**src/rtl/mult_fu.sv**
```systemverilog
// Pipelined integer multiply unit: NUM_STAGE shift-and-add stages, each consuming one
// chunk of the multiplier, with a global stall when the last stage waits for the CDB.
module mult_fu #(
  parameter int XLEN          = 32,
  parameter int PRN_WIDTH     = 6,
  parameter int ROB_CNT_WIDTH = 5,
  parameter int NUM_STAGE     = 4
) (
  input  logic                     clock,
  input  logic                     reset,
  input  logic                     in_valid,
  input  logic [1:0]               in_func,
  input  logic [XLEN-1:0]          in_op1,
  input  logic [XLEN-1:0]          in_op2,
  input  logic [PRN_WIDTH-1:0]     in_dest_prn,
  input  logic [ROB_CNT_WIDTH-1:0] in_dest_rob,
  input  logic                     squash,
  input  logic                     cdb_grant,
  output logic                     avail,
  output logic                     out_valid,
  output logic [XLEN-1:0]          out_value,
  output logic [PRN_WIDTH-1:0]     out_dest_prn,
  output logic [ROB_CNT_WIDTH-1:0] out_dest_rob
);

  localparam int W2   = 2 * XLEN;
  localparam int CH   = W2 / NUM_STAGE;
  localparam int LAST = NUM_STAGE - 1;

  logic                     valid_q  [NUM_STAGE];
  logic [1:0]               func_q   [NUM_STAGE];
  logic [PRN_WIDTH-1:0]     prn_q    [NUM_STAGE];
  logic [ROB_CNT_WIDTH-1:0] rob_q    [NUM_STAGE];
  logic [W2-1:0]            mcand_q  [NUM_STAGE];
  logic [W2-1:0]            mplier_q [NUM_STAGE];
  logic [W2-1:0]            psum_q   [NUM_STAGE];

  logic                     src_valid  [NUM_STAGE];
  logic [1:0]               src_func   [NUM_STAGE];
  logic [PRN_WIDTH-1:0]     src_prn    [NUM_STAGE];
  logic [ROB_CNT_WIDTH-1:0] src_rob    [NUM_STAGE];
  logic [W2-1:0]            src_mcand  [NUM_STAGE];
  logic [W2-1:0]            src_mplier [NUM_STAGE];
  logic [W2-1:0]            src_psum   [NUM_STAGE];

  logic [W2-1:0]            mcand_d  [NUM_STAGE];
  logic [W2-1:0]            mplier_d [NUM_STAGE];
  logic [W2-1:0]            psum_d   [NUM_STAGE];

  logic          stall;
  logic          op1_signed;
  logic          op2_signed;
  logic [W2-1:0] issue_mcand;
  logic [W2-1:0] issue_mplier;

  assign stall = valid_q[LAST] & ~cdb_grant;
  assign avail = ~stall;

  // op1 is signed for MULH/MULHSU, op2 only for MULH
  assign op1_signed   = (in_func == 2'd1) || (in_func == 2'd2);
  assign op2_signed   = (in_func == 2'd1);
  assign issue_mcand  = {{XLEN{op1_signed & in_op1[XLEN-1]}}, in_op1};
  assign issue_mplier = {{XLEN{op2_signed & in_op2[XLEN-1]}}, in_op2};

  genvar gi;
  generate
    for (gi = 0; gi < NUM_STAGE; gi++) begin : g_stage
      if (gi == 0) begin : g_first
        assign src_valid[gi]  = in_valid;
        assign src_func[gi]   = in_func;
        assign src_prn[gi]    = in_dest_prn;
        assign src_rob[gi]    = in_dest_rob;
        assign src_mcand[gi]  = issue_mcand;
        assign src_mplier[gi] = issue_mplier;
        assign src_psum[gi]   = '0;
      end else begin : g_rest
        assign src_valid[gi]  = valid_q[gi-1];
        assign src_func[gi]   = func_q[gi-1];
        assign src_prn[gi]    = prn_q[gi-1];
        assign src_rob[gi]    = rob_q[gi-1];
        assign src_mcand[gi]  = mcand_q[gi-1];
        assign src_mplier[gi] = mplier_q[gi-1];
        assign src_psum[gi]   = psum_q[gi-1];
      end

      // One chunk of the multiplier per stage; everything wraps at 2*XLEN bits
      assign psum_d[gi]   = src_psum[gi] + src_mcand[gi] * W2'(src_mplier[gi][CH-1:0]);
      assign mcand_d[gi]  = src_mcand[gi] << CH;
      assign mplier_d[gi] = src_mplier[gi] >> CH;
    end
  endgenerate

  always_ff @(posedge clock or negedge reset) begin
    if (!reset) begin
      for (int i = 0; i < NUM_STAGE; i++) begin
        valid_q[i]  <= 1'b0;
        func_q[i]   <= '0;
        prn_q[i]    <= '0;
        rob_q[i]    <= '0;
        mcand_q[i]  <= '0;
        mplier_q[i] <= '0;
        psum_q[i]   <= '0;
      end
    end else if (squash) begin
      for (int i = 0; i < NUM_STAGE; i++) begin
        valid_q[i] <= 1'b0;
      end
    end else if (!stall) begin
      for (int i = 0; i < NUM_STAGE; i++) begin
        valid_q[i]  <= src_valid[i];
        func_q[i]   <= src_func[i];
        prn_q[i]    <= src_prn[i];
        rob_q[i]    <= src_rob[i];
        mcand_q[i]  <= mcand_d[i];
        mplier_q[i] <= mplier_d[i];
        psum_q[i]   <= psum_d[i];
      end
    end
  end

  assign out_valid    = valid_q[LAST];
  assign out_value    = (func_q[LAST] == 2'd0) ? psum_q[LAST][XLEN-1:0] : psum_q[LAST][W2-1:XLEN];
  assign out_dest_prn = prn_q[LAST];
  assign out_dest_rob = rob_q[LAST];

endmodule

```
**config.mk**
```make
export PLATFORM = ihp-sg13g2
export DESIGN_NAME = mult_fu
export DESIGN_NICKNAME = d
export VERILOG_FILES = /design/src/rtl/mult_fu.sv
export SDC_FILE = /design/constraint.sdc
export NUM_CORES = 2
export LEC_CHECK = 0
export ABC_AREA = 0
export BUFFER_PORTS_ARGS = -buffer_cell sg13g2_buf_2
export CELL_PAD_IN_SITES_DETAIL_PLACEMENT = 2
export CELL_PAD_IN_SITES_GLOBAL_PLACEMENT = 2
export CORE_AREA = 20 20 595 598
export CTS_CLUSTER_SIZE = 4
export DETAILED_ROUTE_END_ITERATION = 6
export DIE_AREA = 0 0 615 618
export GPL_TIMING_DRIVEN = 0
export HOLD_SLACK_MARGIN = 0.05
export PLACE_DENSITY_LB_ADDON = 0.1
export SYNTH_ARGS = -nofsm -noshare
export SYNTH_HDL_FRONTEND = slang
export SYNTH_SLANG_ARGS = --single-unit
```
**constraint.sdc**
```tcl
create_clock -name clock -period 14.1 [get_ports clock]
set_clock_uncertainty 0.05 [all_clocks]
set_input_delay 2.82 -clock clock [delete_from_list [all_inputs] [get_ports clock]]
set_output_delay 2.82 -clock clock [all_outputs]
set_load 0.005 [all_outputs]
```
Yosys cells after proc, flatten, opt, wreduce, memory -nomap -nowiden
Cells that the tools add are included.
- register bits: 412
- bits in latches: 0
- bits in writable memories: 0
- ROM bits: 0
- bits of input ports: 82
- output and inout port bits: 45
- logic and storage cells: 48
- memories: 0
- add/subtract/negate cells: 3
- multipliers: 4
- divide/modulo/power cells: 0
- order comparisons: 0
- equality and inequality tests: 3
- shift-type cells: 0
- mux-type cells: 3
- bitwise operators: 6
- reduce and logical (&&, ||, !) cells: 3
- operators by type and width (operator ; count):
    $add 64x64->64 ; 3
    $mul 33x17->50 ; 1
    $mul 48x16->48 ; 1
    $mul 32x16->32 ; 1
    $mux 32 ; 1
    $mul 16x1->16 ; 1
    $mux 4 ; 2
    $and 1x1->1 ; 3
    $not 1->1 ; 3
    $eq 2x1->1 const B ; 1
    $eq 2x2->1 const B ; 1
    $logic_not 2->1 ; 1
    $ne 2x2->1 const B ; 1
    $reduce_and 2->1 ; 1
    $logic_or 1x1->1 ; 1

Depth between registers and ports, before layout
- depth after elaboration: 4
- gate-level depth with buffers: 56
- mapped depth without buffers: 38

Worst setup path before layout
OpenSTA, ideal clock, no wires.
- kind: input -> register
- from: input in_op2[6]
- to: register psum_q[239] (netlist name)
- setup time: 0.125 ns
- data arrival time: 7.580 ns
- data required time: 13.925 ns
- setup slack: 6.345 ns
- cell stages on the path: 46
- buffers on the path: 8
- path through: buf_2 -> buf_8 -> and2_1 -> buf_2 -> and3_1 -> o21ai_1 -> xor2_1 -> xor2_1 -> buf_2 -> xnor2_1 -> xnor2_1 -> buf_4 -> nand2b_1 -> a21o_1 -> a221oi_1 -> a21o_1 -> a21oi_1 -> a221oi_1 -> [10 not listed] -> a21oi_2 -> a221oi_1 -> buf_2 -> o21ai_1 -> a21oi_1 -> nand2_1 -> a21o_1 -> a21oi_1 -> nor3_1 -> o21ai_1 -> nand2_1 -> o21ai_1 -> a21o_1 -> o21ai_1 -> buf_4 -> o21ai_1 -> or4_1 -> nand3_1
- cells in the longest elaborated chain, start to end: 1
- ends and longest elaborated chain (what ; RTL line ; source):
    start: declaration ; 14 ; input logic [XLEN-1:0] in_op2,
    $mul 33x17->50 ; 87 ; assign psum_d[gi] = src_psum[gi] + src_mcand[gi] * W2'(src_mplier[gi][CH-1:0]);
    end signal: indexed assignment ; 116 ; psum_q[i] <= psum_d[i];
    end: declaration ; 36 ; logic [W2-1:0] psum_q [NUM_STAGE];
No other way between the ends.
A chain may end at the register's enable or synchronous reset.

Worst setup path in the final report
- from: input in_op2[8]
- to: register psum_q[236] (netlist name)
Same word-level chain as after synthesis.

==> results.md <==
- Outcome: complete, but fails checks
- Failing checks: fanout limit
- # fillers: ~23000
- CTS tree: done
- Post-CTS sizing: 0
- Die Width: 615 um
- Post-CTS setup buffer count: 0
- Multi-input gate area: 0.108 sq mm
- # IOs: 127
- Final Cycle Share: a little over two thirds
- RR Startpoint: mplier_q[128]$_DFFE_PN0P_
- Max Fanout on Critical Path: 8
- Mapped Avg Cell Area: 11.5 sq um
- First-pass GRT wire length: approximately 730 mm
- Crit Reg-Reg Endpoint: psum_q[126]$_DFFE_PN0P_
- Initial Util: approximately 44%
- Worst Reg2Reg Path Length in Cells: 53
- Total wire length: 512 mm
- Initial DRC count: 6061
- Residual DRC: 0
- Area delta synth->final: 7.41%
- Flops & latches, synth: between 300 and 400
- Hold Buf Count CTS: 0
- Setup crit end kind: flop
- NumNets Final: 13400
- Wire length on Metal3: 209 mm
- Post-synth top flop: dfrbpq_1
- Register area: 0.0194 sq mm
- Worst-Margin Slew: roughly 0.79 ns
- YS warnings: 1
- Count leader, synth: nand2_1
- Area share of the largest cell type after synthesis: 19.0%
- Hold path depth: 2
- DP HPWL: approximately 430 mm
- Commonest cells in the netlist: nand2_1 (2058), xnor2_1 (1892), o21ai_1 (1343), buf_1 (955), nor2_1 (822)
- Routability cong.: 0.512
- Hold Crit Class: flop to flop
- Vias in the first global route: 89500
- Final Max Tran Viols: 0
- GRT Overall Usage: 16.8%
- Max-fanout violation count: 2
- WL Metal4: 39.5 mm
- RSZ-0062 raised after global routing: false
- Initial antenna violation count: 8
- Placed cell count: 13200
- Worst R2R Setup Slack: 5.16 ns
- H-tree depth reported by CTS: 4
- Seq/Total Area, Yosys: 13.5%
- Gr ovfl total: 0
- Worst skew pair latency: ~0.40 ns
- Largest area contributor in the netlist: xnor2_1
- Tap Cells: 0
- Final ANT Viol Nets: 0
- CP max stage cell: a221oi_1
- Synth cell types: 44
- CP max stage delay: 0.40 ns
- Full die area: 0.380 sq mm
- CTS Root Cell: buf_16
- Setup TNS: 0 ns
- Total iterations of the first detailed-routing run: 5
- Worst-case clock buffer depth: 3
- Cell mode on critical path: o21ai_1
- DIE HEIGHT: 618 um
- Worst-path clk slew: 0.02 ns
- Worst Hold Launch: psum_q[200]$_DFFE_PN0P_
- Final cell count without fillers: 13400
- Tmin final: approximately 9.9 ns
- CORE AREA: 0.330 sq mm
- Rows: approximately 150
- Pin count of the biggest net entering global routing: 17
- WL Metal2: 262 mm
- Max Cap Viol: 0
- Final Hold Fails: 0
- WS Path Type: input pin to flop
- Vias: approximately 90000
- Fraction of layout cells with a size suffix above 1: about 6.3%
- Hold path endpoint: psum_q[200]$_DFFE_PN0P_
- F_max: 101 MHz
- Synthesized Nets: 12700
- Vias per Instance: 6.72
- Critical Path Start Type: input pin
- Number of CTS-inserted buffers: 117
- Gate count of the mapped netlist: 12600
- Worst Path Arrival: 10.11 ns
- I/O Buffers: 78
- Final setup viols: 0
- Routed WL per cell: 38.3 um
- Worst rel slew slack: 68.5%
- Clock sink count: 397
- Synth area leaders: xnor2_1 (19%), dfrbpq_1 (13%), nand2_1 (10%)
- Netlist Area Pre-Place: ~0.14 sq mm
- Required time of the critical path: 14.30 ns
-- registers in the layout (all words and copies together) (netlist names) --
name          flops
src_valid         3
mplier_d          1
rob_q            15
mcand_q          33
mplier_q         18
out_dest_prn      6
out_dest_rob      5
out_valid         1
mcand_d          48
psum_q          241
func_q            8
prn_q            18
-- area by class of cell --
cell class,instances,share of cell area [%]
Antenna cell,3,0.0105
Buffer,1499,9.55
Clock buffer,129,3.77
Clock inverter,2,0.00818
Inverter,367,1.30
Multi-Input combinational cell,10300,69.7
Sequential cell,397,12.5
Timing Repair Buffer,646,3.11
-- placed cells by master (no fill, tap or decap), drive strengths merged, types with 293 or more instances in the layout --
cell type  instances
buf             2273
nand2           2073
xnor2           1892
o21ai           1343
nor2             829
a21oi            731
xor2             625
dfrbpq           397
inv              369
and2             355
or2              301
a21o             293
-- stage by stage --
step | util [%] | worst slack [ns] | hold slack [ns] | area, sq um
after floorplan | - | 6.35 | 0.212 | 145000
after global placement | 44.0 | 4.92 | 0.221 | 145000
after detailed placement | 45.3 | 3.88 | 0.229 | 149000
after CTS | 47.0 | 4.38 | 0.194 | 155000
after global routing | 47.0 | 3.76 | 0.202 | 155000
final | 47.0 | 4.18 | 0.234 | 155000
-- worst max-delay path by stage --
stage                   start                       to  slack, ns
CTS                 in_op2[0]  psum_q[236]$_DFFE_PN0P_       4.38
finish              in_op2[8]  psum_q[236]$_DFFE_PN0P_       4.18
global route        in_op2[0]  psum_q[236]$_DFFE_PN0P_       3.76
detailed placement  in_op2[8]  psum_q[236]$_DFFE_PN0P_       3.88
global placement    in_op2[8]  psum_q[236]$_DFFE_PN0P_       4.92
floorplan           in_op2[6]  psum_q[239]$_DFFE_PN0P_       6.35
-- worst max-delay path: cells and delay by family --
kind	cells	cell delay (ns)
and+or+nand+nor	10	1.28
AOI/OAI and AO/OA	20	3.05
xor gates and xnor gates	4	0.94
buffers and inverters	12	2.01
-- kinds of logic after synthesis --
| kind of cell | share of synthesized area [%] |
|---|---|
| XOR/XNOR | 25.3 |
| AO/OA/AOI/OAI | 18.5 |
| multiplexers | 3.62 |
| AND/OR/NAND/NOR | 27.5 |
| buffers and inverters | 11.7 |
| flip-flops | 13.5 |
-- metal layers --
| metal | vias up | global-route usage, % | part of all wire [%] |
|---|---|---|---|
| Metal3 | 3369 | 24.6 | 41 |
| Metal1 | 42600 | - | - |
| Metal2 | 43600 | 41.7 | 51 |
| Metal4 | 65 | 2.52 | 7.7 |
| Metal5 | - | 0.0907 | 0.22 |
Power is not shown: default switching activity piles up to over one toggle a cycle in this logic, so the estimate is an artifact.
